[config.mk]
export PLATFORM = asap7
export DESIGN_NAME = rca_adder
export DESIGN_NICKNAME = d
export VERILOG_FILES = /design/src/rtl/rca_adder.sv
export SDC_FILE = /design/constraint.sdc
export NUM_CORES = 1
export LEC_CHECK = 0
export BUFFER_PORTS_ARGS = -buffer_cell BUFx2_ASAP7_75t_R
export CORE_MARGIN = 0.5
export CORE_UTILIZATION = 45
export CORNER = TC
export DETAILED_ROUTE_END_ITERATION = 8
export PLACE_DENSITY = 0.84
export REMOVE_ABC_BUFFERS = 1
export SLEW_MARGIN = 20
export SYNTH_ARGS = -nofsm -noshare
export SYNTH_HDL_FRONTEND = slang
export SYNTH_SLANG_ARGS = --single-unit
[constraint.sdc]
# times in ps, capacitances in fF
create_clock -name clk -period 966 [get_ports clk]
set_input_delay 193.2 -clock clk [delete_from_list [all_inputs] [get_ports clk]]
set_output_delay 193.2 -clock clk [all_outputs]
set_load 10 [all_outputs]
[src/rtl/rca_adder.sv]
// N-bit ripple-carry adder with a registered output stage.
// Computes {Cout,S} = A + B + Cin through a chain of 1-bit full-adder
// cells and also exports the per-bit propagate vector P = A ^ B.

// One full-adder cell: propagate, sum and carry-out for a single bit.
module rca_fa_cell (
    input  logic a,
    input  logic b,
    input  logic ci,
    output logic p,
    output logic s,
    output logic co
);

    assign p  = a ^ b;
    assign s  = p ^ ci;
    assign co = (a & b) | (ci & p);

endmodule

module rca_adder #(
    parameter int N = 16
) (
    input  logic         clk,
    input  logic         rst_n,
    input  logic [N-1:0] A,
    input  logic [N-1:0] B,
    input  logic         Cin,
    output logic [N-1:0] S,
    output logic         Cout,
    output logic [N-1:0] P
);

    // c[i] is the carry into bit i; c[N] is the carry out of the top bit.
    logic [N:0]   c;
    logic [N-1:0] s_next;
    logic [N-1:0] p_next;

    assign c[0] = Cin;

    // Structural ripple chain: the carry path runs through every cell in
    // turn, so the clock period must cover N full-adder delays.
    for (genvar i = 0; i < N; i++) begin : g_cell
        rca_fa_cell u_cell (
            .a  (A[i]),
            .b  (B[i]),
            .ci (c[i]),
            .p  (p_next[i]),
            .s  (s_next[i]),
            .co (c[i+1])
        );
    end

    // Output registers: capture the settled ripple result each cycle so
    // that internal carry glitches never reach the ports.
    always_ff @(posedge clk or negedge rst_n) begin
        if (!rst_n) begin
            S    <= '0;
            Cout <= 1'b0;
            P    <= '0;
        end else begin
            // NOTE: non-blocking assignments keep every register sampling
            // pre-edge values, so ordering inside this block cannot matter.
            S    <= s_next;
            Cout <= c[N];
            P    <= p_next;
        end
    end

endmodule

[asap7_excerpts/config.mk]
# Some lines of asap7/config.mk
# The design's config.mk overrides what is set with ?=.
export DONT_USE_CELLS          = *x1p*_ASAP7* *xp*_ASAP7*
export DONT_USE_CELLS          += SDF* ICG*
export IO_PLACER_H             ?= M4
export IO_PLACER_V             ?= M5
export MIN_ROUTING_LAYER       ?= M2
export MIN_CLK_ROUTING_LAYER   ?= M4
export MAX_ROUTING_LAYER       ?= M7
[asap7_excerpts/tech.lef]
# Some lines of asap7/lef/asap7_tech_1x_201209.lef
LAYER M2
  TYPE ROUTING ;
  DIRECTION HORIZONTAL ;
  WIDTH 0.018 ;
  PITCH 0.045 0.036 ;
END M2
LAYER M3
  TYPE ROUTING ;
  DIRECTION VERTICAL ;
  PITCH 0.036 ;
  WIDTH 0.018 ;
END M3
LAYER M4
  TYPE ROUTING ;
  DIRECTION HORIZONTAL ;
  PITCH 0.048 ;
  WIDTH 0.024 ;
END M4
LAYER M5
  TYPE ROUTING ;
  DIRECTION VERTICAL ;
  PITCH 0.048 ;
  WIDTH 0.024 ;
END M5
LAYER M6
  TYPE ROUTING ;
  DIRECTION HORIZONTAL ;
  PITCH 0.064 ;
  WIDTH 0.032 ;
END M6
LAYER M7
  TYPE ROUTING ;
  DIRECTION VERTICAL ;
  PITCH 0.064 ;
  WIDTH 0.032 ;
  TYPE ROUTING ;
  DIRECTION VERTICAL ;
END M7
# Some lines of asap7/lef/asap7sc7p5t_28_R_1x_220121a.lef
SITE asap7sc7p5t
  CLASS CORE ;
  SIZE 0.054 BY 0.270 ;
END asap7sc7p5t
[asap7_excerpts/setRC.tcl]
# Some lines of asap7/setRC.tcl
# kohm/um and fF/um, for estimates until the routed wires are extracted.
set_layer_rc -layer M2 -resistance 4.62311E-02 -capacitance 1.84542E-01
set_layer_rc -layer M3 -resistance 3.63251E-02 -capacitance 1.53955E-01
set_layer_rc -layer M4 -resistance 2.03083E-02 -capacitance 1.89434E-01
set_layer_rc -layer M5 -resistance 1.93005E-02 -capacitance 1.71593E-01
set_layer_rc -layer M6 -resistance 1.18619E-02 -capacitance 1.76146E-01
set_layer_rc -layer M7 -resistance 1.25311E-02 -capacitance 1.47030E-01
set_wire_rc -signal -resistance 3.23151E-02 -capacitance 1.73323E-01
set_wire_rc -clock -resistance 5.13971E-02 -capacitance 1.44549E-01
[asap7_excerpts/cells.lib]
/* Parts of the Liberty data used for synthesis and timing (excerpt, values as in the source). It
   holds, for a selection of cell families, the type with the most instances after synthesis of run
   1. Some cells of the worst setup path after layout of run 1 are included. Delay tables are given
   for some arcs of that path, cut to the rows and columns near its slews and loads. Where several
   tables fit an arc's edges, the slowest sets its delay; tables that set no delay on this path are
   left out. All files have the units and conditions of the first. Everything else is left out. */
/* asap7/lib/NLDM/asap7sc7p5t_INVBUF_RVT_TT_nldm_220122.lib.gz */
library (asap7sc7p5t_INVBUF_RVT_TT_nldm_211120) {
  delay_model : table_lookup;
  capacitive_load_unit (1,ff);
  leakage_power_unit : "1pW";
  time_unit : "1ps";
  voltage_unit : "1V";
  nom_temperature : 25;
  nom_voltage : 0.7;
  operating_conditions (PVT_0P7V_25C) {
    process : 1;
    temperature : 25;
    voltage : 0.7;
  }
  lu_table_template (delay_template_7x7_x1) {
    variable_1 : input_net_transition;
    variable_2 : total_output_net_capacitance;
  }
  cell (BUFx2_ASAP7_75t_R) {
    area : 0.0729;
    pin (Y) {
      direction : output;
      function : "A";
      max_capacitance : 92.16;
      timing () {
        related_pin : "A";
        timing_sense : positive_unate;
        timing_type : combinational;
        cell_fall (delay_template_7x7_x1) {
          index_1 ("5, 10");
          index_2 ("2.88, 5.76");
          values ( \
            "21.5177, 26.7805", \
            "23.2247, 28.4881" \
          );
        }
      }
    }
    pin (A) {
      direction : input;
      capacitance : 0.534279;
    }
  }
  cell (INVx1_ASAP7_75t_R) {
    area : 0.04374;
    leakage_power () {
      value : 51.1588;
    }
    pin (Y) {
      direction : output;
      function : "!A";
      max_capacitance : 46.08;
      timing () {
        related_pin : "A";
        timing_sense : negative_unate;
        timing_type : combinational;
        cell_rise (delay_template_7x7_x1) {
          index_1 ("10, 20, 40");
          index_2 ("0.72, 1.44");
          values ( \
            "8.69936, 11.6159", \
            "11.5932, 15.2686", \
            "15.6899, 20.6986" \
          );
        }
        cell_fall (delay_template_7x7_x1) {
          index_1 ("20, 40");
          index_2 ("0.72, 1.44, 2.88");
          values ( \
            "10.1061, 13.3743, 18.4017", \
            "13.269, 17.8226, 24.5832" \
          );
        }
      }
    }
    pin (A) {
      direction : input;
      capacitance : 0.619928;
    }
  }
}
/* asap7/lib/NLDM/asap7sc7p5t_SEQ_RVT_TT_nldm_220123.lib */
library (asap7sc7p5t_SEQ_RVT_TT_nldm_220123) {
  cell (DFFASRHQNx1_ASAP7_75t_R) {
    area : 0.37908;
    leakage_power () {
      value : 288.555;
    }
    pin (QN) {
      direction : output;
      function : "IQN";
      max_capacitance : 46.08;
    }
    pin (CLK) {
      direction : input;
      capacitance : 0.462899;
    }
    pin (D) {
      direction : input;
      capacitance : 0.561679;
    }
    pin (RESETN) {
      direction : input;
      capacitance : 0.73979;
    }
    pin (SETN) {
      direction : input;
      capacitance : 1.07945;
    }
    ff (IQN,IQNN) {
      clear : "!SETN";
      clocked_on : "CLK";
      next_state : "!D";
      preset : "!RESETN";
    }
  }
}
/* asap7/lib/NLDM/asap7sc7p5t_SIMPLE_RVT_TT_nldm_211120.lib.gz */
library (asap7sc7p5t_SIMPLE_RVT_TT_nldm_211120) {
  lu_table_template (delay_template_7x7_x1) {
    variable_1 : input_net_transition;
    variable_2 : total_output_net_capacitance;
  }
  cell (FAx1_ASAP7_75t_R) {
    area : 0.20412;
    leakage_power () {
      value : 212.189;
    }
    pin (CON) {
      direction : output;
      function : "(!A * !B) + (!A * !CI) + (!B * !CI)";
      max_capacitance : 46.08;
      timing () {
        related_pin : "B";
        timing_sense : negative_unate;
        timing_type : combinational;
        when : "(!A * CI)";
        cell_rise (delay_template_7x7_x1) {
          index_1 ("10, 20, 40");
          index_2 ("0.72, 1.44, 2.88");
          values ( \
            "22.0323, 27.8644, 39.2851", \
            "25.1712, 31.0582, 42.4856", \
            "31.3969, 37.3889, 48.8179" \
          );
        }
      }
      timing () {
        related_pin : "CI";
        timing_sense : negative_unate;
        timing_type : combinational;
        when : "(!A * B)";
        cell_rise (delay_template_7x7_x1) {
          index_1 ("5, 10, 20, 40");
          index_2 ("0.72, 1.44");
          values ( \
            "18.5292, 24.3588", \
            "20.0723, 25.8776", \
            "23.0903, 28.9828", \
            "29.4827, 35.5839" \
          );
        }
      }
    }
    pin (SN) {
      direction : output;
      function : "(A * B * !CI) + (A * !B * CI) + (!A * B * CI) + (!A * !B * !CI)";
      max_capacitance : 46.08;
      timing () {
        related_pin : "CI";
        timing_sense : positive_unate;
        timing_type : combinational;
        when : "(!A * B)";
        cell_fall (delay_template_7x7_x1) {
          index_1 ("10, 20");
          index_2 ("0.72, 1.44");
          values ( \
            "38.0219, 51.8179", \
            "40.9192, 54.6979" \
          );
        }
      }
    }
    pin (A) {
      direction : input;
      capacitance : 1.82696;
    }
    pin (B) {
      direction : input;
      capacitance : 1.99671;
    }
    pin (CI) {
      direction : input;
      capacitance : 1.49446;
    }
  }
  cell (XOR2x1_ASAP7_75t_R) {
    area : 0.17496;
    leakage_power () {
      value : 232.071;
    }
    pin (Y) {
      direction : output;
      function : "(A * !B) + (!A * B)";
      max_capacitance : 46.08;
    }
    pin (A) {
      direction : input;
      capacitance : 1.519;
    }
    pin (B) {
      direction : input;
      capacitance : 1.52258;
    }
  }
}
Use of the excerpt's cells after synthesis of run 1
{ "synth_cell_usage": {"columns": ["lib_cell", "n", "area_um2"], "rows": [
  ["INVx1", 65, 2.843],
  ["DFFASRHQNx1", 33, 12.510],
  ["FAx1", 16, 3.266],
  ["XOR2x1", 16, 2.799],
  ["types not in the excerpt (1)", 1, 0.044],
  ["all cells", 131, 21.462]
]} }

Worst setup path after layout of run 1, arc by arc
Extracted parasitics: loads include the wires, and delays are computed at the effective capacitance, not at the whole load.
{ "layout_path_start": {"kind": "input to register", "input_arrival_ps": 193.2} }
{ "layout_path_arcs": {"columns": ["lib_cell", "pins", "edges", "input_wire_delay_ps", "input_transition_ps", "load_cap_fF", "arc_delay_ps"], "rows": [
  ["BUFx2", "A -> Y", "fall -> fall", 0.0, 0.1, 3.72, 21.3],
  ["FAx1", "B -> CON", "fall -> rise", 0.2, 17.7, 0.71, 24.4],
  ["INVx1", "A -> Y", "rise -> fall", 0.0, 34.0, 1.80, 18.0],
  ["FAx1", "CI -> CON", "fall -> rise", 0.2, 20.6, 0.89, 24.6],
  ["INVx1", "A -> Y", "rise -> fall", 0.1, 37.4, 1.79, 18.7],
  ["FAx1", "CI -> CON", "fall -> rise", 0.2, 21.5, 0.91, 25.1],
  ["INVx1", "A -> Y", "rise -> fall", 0.1, 37.8, 1.54, 17.8],
  ["FAx1", "CI -> CON", "fall -> rise", 0.1, 19.7, 0.68, 22.6],
  ["INVx1", "A -> Y", "rise -> fall", 0.0, 34.5, 1.67, 17.5],
  ["FAx1", "CI -> CON", "fall -> rise", 0.2, 19.8, 0.71, 23.0],
  ["INVx1", "A -> Y", "rise -> fall", 0.0, 34.9, 1.57, 17.2],
  ["FAx1", "CI -> CON", "fall -> rise", 0.1, 19.2, 0.79, 23.4],
  ["[9 not listed]", null, null, null, null, null, null],
  ["FAx1", "CI -> CON", "fall -> rise", 0.1, 18.8, 0.75, 23.0],
  ["INVx1", "A -> Y", "rise -> fall", 0.1, 35.3, 1.77, 18.1],
  ["FAx1", "CI -> CON", "fall -> rise", 0.2, 20.8, 0.70, 23.2],
  ["INVx1", "A -> Y", "rise -> fall", 0.0, 35.1, 1.70, 17.8],
  ["FAx1", "CI -> CON", "fall -> rise", 0.2, 20.2, 0.79, 23.7],
  ["INVx1", "A -> Y", "rise -> fall", 0.1, 36.0, 1.65, 17.8],
  ["FAx1", "CI -> CON", "fall -> rise", 0.2, 20.1, 0.71, 23.1],
  ["INVx1", "A -> Y", "rise -> fall", 0.1, 35.0, 1.56, 17.2],
  ["FAx1", "CI -> CON", "fall -> rise", 0.1, 19.1, 0.72, 22.8],
  ["INVx1", "A -> Y", "rise -> fall", 0.0, 35.0, 1.62, 17.4],
  ["FAx1", "CI -> SN", "fall -> fall", 0.2, 19.6, 0.70, 40.3],
  ["INVx1", "A -> Y", "fall -> rise", 0.0, 26.0, 0.67, 12.5]
]} }
{ "layout_path_end": {"t_arrival_ps": 885.4, "required_ps": 996.2, "slack_ps": 110.7} }

==> results of run 1 <==
[report_power, final]
group          switching (W)  internal [W]
Clock              0.0000122    0.00000829
Combinational      0.0000356     0.0000130
Sequential        0.00000173     0.0000417
Total              0.0000495     0.0000630
[synth_stat cells]
library cell	count
DFFASRHQNx1	33
FAx1	16
INVx1	65
TIEHIx1	1
XOR2x1	16
[per-stage QoR]
stage | instance area (um^2) | std cells | hold slack [ps] | power, W
after floorplan | 22.9 | 163 | 172 | 0.0000797
after global placement | 29.2 | 280 | 213 | 0.0000929
after detailed placement | 29.2 | 280 | 213 | 0.0000936
after CTS | 29.8 | 288 | 154 | 0.000113
after global routing | 29.8 | 288 | 151 | 0.000116
final | 29.8 | 288 | 155 | 0.000113
[worst min-delay path by stage]
stage / from / to / depth (start not counted)
final: A[7] / P[7] / 2
after global routing: A[8] / P[8] / 2
after CTS: A[8] / P[8] / 2
after detailed placement: A[8] / P[8] / 2
after global placement: A[11] / P[11] / 2
after floorplan: rst_n / Cout / 0
[worst max-delay path: cells and delay by family]
family,cells,cell delay [ps]
adder cells (fa/ha/maj),16,391
buffers and inverters,17,298
[flip-flops by register name, summed over array words and instances (netlist names)]
| signal | cells |
|---|---|
| Cout | 1 |
| P | 16 |
| S | 16 |
[routing by layer]
metal,track usage [%],vias to the layer above,part of all wire (%)
M1,-,446,-
M2,10.2,661,20
M3,18.4,103,60
M4,1.67,57,6.4
M5,5.11,0,13
M6,0,0,0
M7,0,-,0
[final cells by class]
class / instances / area (um^2) / share of cell area (%)
clock buffers: 8 / 0.583 / 1.96
inverters: 65 / 2.84 / 9.54
multi-input cells: 32 / 6.07 / 20.4
flip-flops and latches: 33 / 12.5 / 42.0
well taps: 50 / 1.46 / 4.89
tie cells: 33 / 1.44 / 4.85
repair buffers: 67 / 4.88 / 16.4
[kinds of logic after synthesis]
family / Yosys count
flip-flops: 33
other: 1
adder cells (fa/ha/maj): 16
buffers and inverters: 65
XOR/XNOR: 16
==> results.toml, run 1 <==
[run_status]
status = "complete, no violations"

[power_and_ir_drop]
peakVddDrop_uv = 776
power.leakage_nw = 15.5
p_per_area_nw_per_um2 = 3780

[worst_setup_path]
arrival_ps = 885
worst_setup_path_end_kind = "flop"
crit_start = "B[0]"
path_max_fanout = 2
worstPathRequired_ps = 996
slowest_delay_ps = 40
critPathSlowestCell = "FAx1"
endpoint = "S[15]"
critPathLaunchType = "input port"
crit_type = "input port to flop"

[clocking]
cts-root-buf = "BUFx2"
clock_path_buffers = 2
cts_resized = 0
cts_tree = "built"
cts_made_buffers = 5
cts_hold_buffers = 0
cts_max_level = 2
clk_pin_slew_ps = 29
clock_sink_count = 33
cts_setup_buffers = 0

[finish]
fillCellCount = 257
fin_util_pct = 64.3
final_common_cell = "BUFx2"
nNetsFinal = 288
areaGrowthSynthToFinish_pct = 38.8
mostFrequentLayoutCells = "BUFx2 (75), INVx1 (65), DFFASRHQNx1 (33), TIEHIx1 (33)"
diodes = 0
drive_gt1_share_pct = 31.5

[global_routing]
grt_pass1_vias = 1420
overflow = 0
grt_pass1_wl_um = 542
grt_usage_pct = 7.33
grt_max_degree = 34

[floorplanning]
die_y_um = 7.91
ios = 68
die_w_um = 7.91
coreArea_um2 = 46.3
rows = 25
start_util_pct = 46.4
dieArea_um2 = 62.5

[sta]
slew_viol_final = 0
worst_pin_slew_ps = 136
setup_viol_count_final = 0
rsz0062_at_grt = "no"
hold_viol = 0
period_needed_ps = 855
relSlewSlack_pct = 57.4
layout_setup_ws_ps = 111
tns_ps = 0
timing.final.crit_share_pct = 88.5
max_freq_ghz = 1.17

[route]
ant_nets = 0
wirelength_um = 312
wire_per_inst_um = 1.08
wl_m3_um = 187
vias = 1267
drt-m2-wl_um = 62
drc = 0
via_per_inst = 4.40
drt_first_pass_iters = 2
wl_m4_um = 20
first_iter_violations = 13

[synthesis]
synth_compound_area_share_pct = 0
synth_comb_area_leader = "adder cells"
syn_area_per_cell_um2 = 0.164
synth_area_um2 = 21.5
ys_ff_latch = 33
synth_top_cells_by_area = "DFFASRHQNx1 (58%), FAx1 (15%), INVx1 (13%), XOR2x1 (13%), TIEHIx1 (0.20%)"
synthSimpleGateAreaFrac_pct = 0
synthCells = 131
synth-adder-area-share_pct = 15.2
yosysWarnings = 1
synth_top_area_cell = "DFFASRHQNx1"
synth-xor-area-share_pct = 13.0
synthDistinctLibCells = 5
yosysTopAreaCellShare_pct = 58.3
synth-seq-area-share_pct = 58.3

[placement]
hpwlAfterDp_um = 284
numPortBuffers = 67
place_ws_ps = 54.0
globalplace.congestion = 0.552

[hold_path]
hold_class = "input port to flop"

[flow_run]
cap_violations = 0
(Power assumes the default switching activity.)
==> inputs of run 2 (changes only) <==
--- a/config.mk
+++ b/config.mk
@@ -9,6 +9,7 @@
 export CORE_MARGIN = 0.5
 export CORE_UTILIZATION = 45
 export CORNER = TC
+export CTS_BUF_LIST = BUFx16f_ASAP7_75t_R
 export DETAILED_ROUTE_END_ITERATION = 8
 export PLACE_DENSITY = 0.84
 export REMOVE_ABC_BUFFERS = 1
==> run 2 against run 1 <==
Against the previous run: worst hold slack better by 17 ps; critical path depth stayed put; first-iteration DRC count is 62% higher; wire length is 4.2% higher; combinational power hardly changed; total power is 29% higher; sequential cell count stayed put; worst setup slack worse by 15 ps; non-clock buffer count stayed put; clock-buffer cell count is 3 lower; via count hardly changed; final area is 3.9% higher; critical endpoint unchanged; largest power group is now clock.
==> results.toml, run 2 (same netlist as run 1, synthesis figures left out) <==
[run_status]
status = "complete, no violations"

[worst_setup_path]
arrival_ps = 887
critPathBufInv = 17
path_max_fanout = 2
critPathLaunchType = "input port"
worst_setup_path_end_kind = "flop"
crit_family = "adder cells"
slowest_delay_ps = 41
worstPathRequired_ps = 983
crit_type = "input port to flop"
critPathSlowestCell = "FAx1"

[hold_path]
hold_class = "input port to flop"

[sta]
setup_viol_count_final = 0
worst_pin_slew_ps = 139
hold_viol = 0
tns_ps = 0
slew_viol_final = 0
relSlewSlack_pct = 56.5
rsz0062_at_grt = "no"
period_needed_ps = 870
max_freq_ghz = 1.15
timing.final.crit_share_pct = 90.1

[route]
ant_nets = 0
first_iter_violations = 21
via_per_inst = 4.40
wire_per_inst_um = 1.13
wirelength_um = 325
drc = 0
drt_first_pass_iters = 2
vias = 1268

[clocking]
cts_tree = "built"
cts_made_buffers = 5
cts-root-buf = "BUFx16f"
cts_max_level = 2
clock_path_buffers = 2
clock_sink_count = 33
cts_resized = 0
cts_setup_buffers = 0
clk_pin_slew_ps = 9
cts_hold_buffers = 0

[placement]
hpwlAfterDp_um = 284
globalplace.congestion = 0.552
numPortBuffers = 67

[finish]
nNetsFinal = 288
multi_input_area_um2 = 6.07
fin_util_pct = 66.8
drive_gt1_share_pct = 30.3
areaGrowthSynthToFinish_pct = 44.2
fillCellCount = 255
mostFrequentLayoutCells = "INVx1 (68), BUFx2 (67), DFFASRHQNx1 (33), TIEHIx1 (33)"
final_common_cell = "INVx1"
diodes = 0
seqCellArea_um2 = 12.5
top_regs = "P (16), S (16), Cout (1)"

[power_and_ir_drop]
peakVddDrop_uv = 1550
p_per_area_nw_per_um2 = 4690
power.leakage_nw = 17.6
design_power_total_w = 0.000145

[floorplanning]
start_util_pct = 46.4
coreArea_um2 = 46.3
die_y_um = 7.91
ios = 68
die_w_um = 7.91
rows = 25
dieArea_um2 = 62.5

[global_routing]
grt_max_degree = 34
overflow = 0
grt_pass1_wl_um = 560
grt_pass1_vias = 1428
grt_usage_pct = 7.59

[flow_run]
cap_violations = 0
## run 2: cell count changes in the layout (fill, tap and decap cells not counted), sizes merged
cell / delta
BUF: -3
INV: +3
## run 2: stage by stage
stage / cell area, um^2 / instances / setup slack (ps) / hold WS [ps]
4_1_cts: 30.9 / 288 / 87.1 / 172
2_1_floorplan: 22.9 / 163 / 128 / 172
3_5_place_dp: 29.2 / 280 / 54.0 / 213
5_1_grt: 30.9 / 288 / 49.8 / 170
3_3_place_gp: 29.2 / 280 / 74.5 / 213
6_report: 30.9 / 288 / 95.8 / 172
## run 2: cell type report
| type | instances | share of cell area (%) |
|---|---|---|
| flip-flops and latches | 33 | 40.4 |
| multi-input cells | 32 | 19.6 |
| repair buffers | 67 | 15.8 |
| inverters | 65 | 9.19 |
| clock buffers | 5 | 5.18 |
| well taps | 50 | 4.71 |
| tie cells | 33 | 4.67 |
| clock inverters | 3 | 0.424 |
## run 2: metal layers
metal | global-route usage (%) | wire length (um)
M5 | 3.65 | 38
M2 | 10.4 | 64
M3 | 19.7 | 201
M6 | 0 | 0
M4 | 2.51 | 21
M7 | 0 | 0
## run 2: final timing paths
check	from	to	slack [ps]	depth (start not counted)
setup / recovery	B[0]	S[15]	96	33
hold / removal	A[9]	P[9]	172	2
max in group asynchronous	rst_n	P[13]	758	1
min in group asynchronous	rst_n	P[5]	178	1
## run 2: where the power goes
part / total (W) / internal, W / switching, W
clock: 0.0000522 / 0.0000362 / 0.0000160
combinational: 0.0000487 / 0.0000130 / 0.0000357
sequential: 0.0000441 / 0.0000423 / 0.00000176
total: 0.000145 / 0.0000915 / 0.0000535
==> inputs of run 3 (changes only) <==
--- a/config.mk
+++ b/config.mk
@@ -11,7 +11,7 @@
 export CORNER = TC
 export CTS_BUF_LIST = BUFx16f_ASAP7_75t_R
 export DETAILED_ROUTE_END_ITERATION = 8
-export PLACE_DENSITY = 0.84
+export PLACE_DENSITY = 0.75
 export REMOVE_ABC_BUFFERS = 1
 export SLEW_MARGIN = 20
 export SYNTH_ARGS = -nofsm -noshare
==> run 3 against run 2 <==
Against the previous run: sequential power barely moved; sequential share of layout area about the same; cell count unchanged; critical endpoint unchanged; largest power group unchanged.
==> results.toml, run 3 (same netlist as run 1, synthesis figures left out) <==
[hold_path]
hold_depth = 2
hold_class = "input port to flop"

[placement]
globalplace.congestion = 0.506
postPlaceCellArea_um2 = 29.2
numPortBuffers = 67
hpwlAfterDp_um = 266
place_ws_ps = 60.2

[finish]
diodes = 0
fillCellCount = 270
mostFrequentLayoutCells = "BUFx2 (67), INVx1 (66), DFFASRHQNx1 (33), TIEHIx1 (33)"
top_regs = "P (16), S (16), Cout (1)"
drive_gt1_share_pct = 31.1
stdcell_area_um2 = 31.0
final_common_cell = "BUFx2"
nNetsFinal = 288
areaGrowthSynthToFinish_pct = 44.3

[sta]
setup_viol_count_final = 0
worst_pin_slew_ps = 142
whs_ps = 172
relSlewSlack_pct = 55.7
slew_viol_final = 0
hold_viol = 0
rsz0062_at_grt = "no"
max_freq_ghz = 1.17
tns_ps = 0
period_needed_ps = 858
timing.final.crit_share_pct = 88.8
layout_setup_ws_ps = 108

[run_status]
status = "complete, no violations"

[power_and_ir_drop]
design_power_total_w = 0.000145
power.leakage_nw = 17.6
power_switching_w = 0.0000536
pwr-share-seq_pct = 30.3
netSwitchingFraction_pct = 36.9
pwr-share-clk_pct = 36.3
p_per_area_nw_per_um2 = 4690
p_int_w = 0.0000917
peakVddDrop_uv = 1150
comb_power_share_pct = 33.4

[clocking]
cts_hold_buffers = 0
clock_path_buffers = 2
cts_resized = 0
cts_max_level = 2
cts-root-buf = "BUFx16f"
cts_tree = "built"
clock_sink_count = 33
clk_pin_slew_ps = 10
cts_setup_buffers = 0
cts_made_buffers = 5

[global_routing]
overflow = 0
grt_max_degree = 34
grt_pass1_wl_um = 510
grt_pass1_vias = 1356
grt_usage_pct = 6.84

[route]
wl_m3_um = 169
wl_m4_um = 22
wire_per_inst_um = 1.01
drt_first_pass_iters = 2
first_iter_violations = 8
drt-m2-wl_um = 63
ant_nets = 0
wirelength_um = 292
drc = 0
via_per_inst = 4.20
vias = 1211

[worst_setup_path]
crit_family = "adder cells"
path_max_fanout = 2
critPathLaunchType = "input port"
critPathSlowestCell = "FAx1"
path_depth = 33
worst_setup_path_end_kind = "flop"
critPathBufInv = 17
worstPathRequired_ps = 984
slowest_delay_ps = 40
arrival_ps = 876
crit_type = "input port to flop"

[floorplanning]
die_w_um = 7.91
dieArea_um2 = 62.5
ios = 68
die_y_um = 7.91
coreArea_um2 = 46.3
rows = 25
start_util_pct = 46.4

[flow_run]
cap_violations = 0
run 3: changes by cell type in the layout (fill, tap and decap cells not counted):
| cell | before | now |
|---|---|---|
| INVx2 | 0 | 2 |
| INVx1 | 68 | 66 |
run 3: power groups by stage:
| stage | logic (W) | registers (W) | clock network (W) |
|---|---|---|---|
| floorplan | 0.0000353 | 0.0000443 | 0 |
| global placement | 0.0000484 | 0.0000445 | 0 |
| detailed placement | 0.0000488 | 0.0000446 | 0 |
| CTS | 0.0000489 | 0.0000441 | 0.0000533 |
| global route | 0.0000503 | 0.0000443 | 0.0000547 |
| finish | 0.0000485 | 0.0000440 | 0.0000527 |
run 3: worst paths after layout:
| path | end | from | slack, ps |
|---|---|---|---|
| worst min-delay path | P[6] | A[6] | 172 |
| max in group asynchronous | S[12] | rst_n | 756 |
| min in group asynchronous | P[4] | rst_n | 175 |
| worst max-delay path | S[15] | B[0] | 108 |
run 3: metrics by stage:
step | std cells | utilization (%)
finish | 288 | 66.9
global route | 288 | 66.9
CTS | 288 | 66.9
detailed placement | 280 | 63.1
global placement | 280 | 63.1
floorplan | 163 | -
run 3: cell type report:
| type | instances | area [um^2] | area share (%) |
|---|---|---|---|
| multi-input cells | 32 | 6.07 | 19.6 |
| clock buffers | 5 | 1.60 | 5.18 |
| well taps | 50 | 1.46 | 4.71 |
| clock inverters | 3 | 0.160 | 0.518 |
| inverters | 65 | 2.84 | 9.18 |
| repair buffers | 67 | 4.88 | 15.8 |
| tie cells | 33 | 1.44 | 4.66 |
| flip-flops and latches | 33 | 12.5 | 40.4 |
run 3: metal layers:
metal,global-route usage (%),part of all wire [%]
M2,11.1,22
M3,15.8,58
M4,2.02,7.5
M5,4.45,13
M6,0,0
M7,0,0
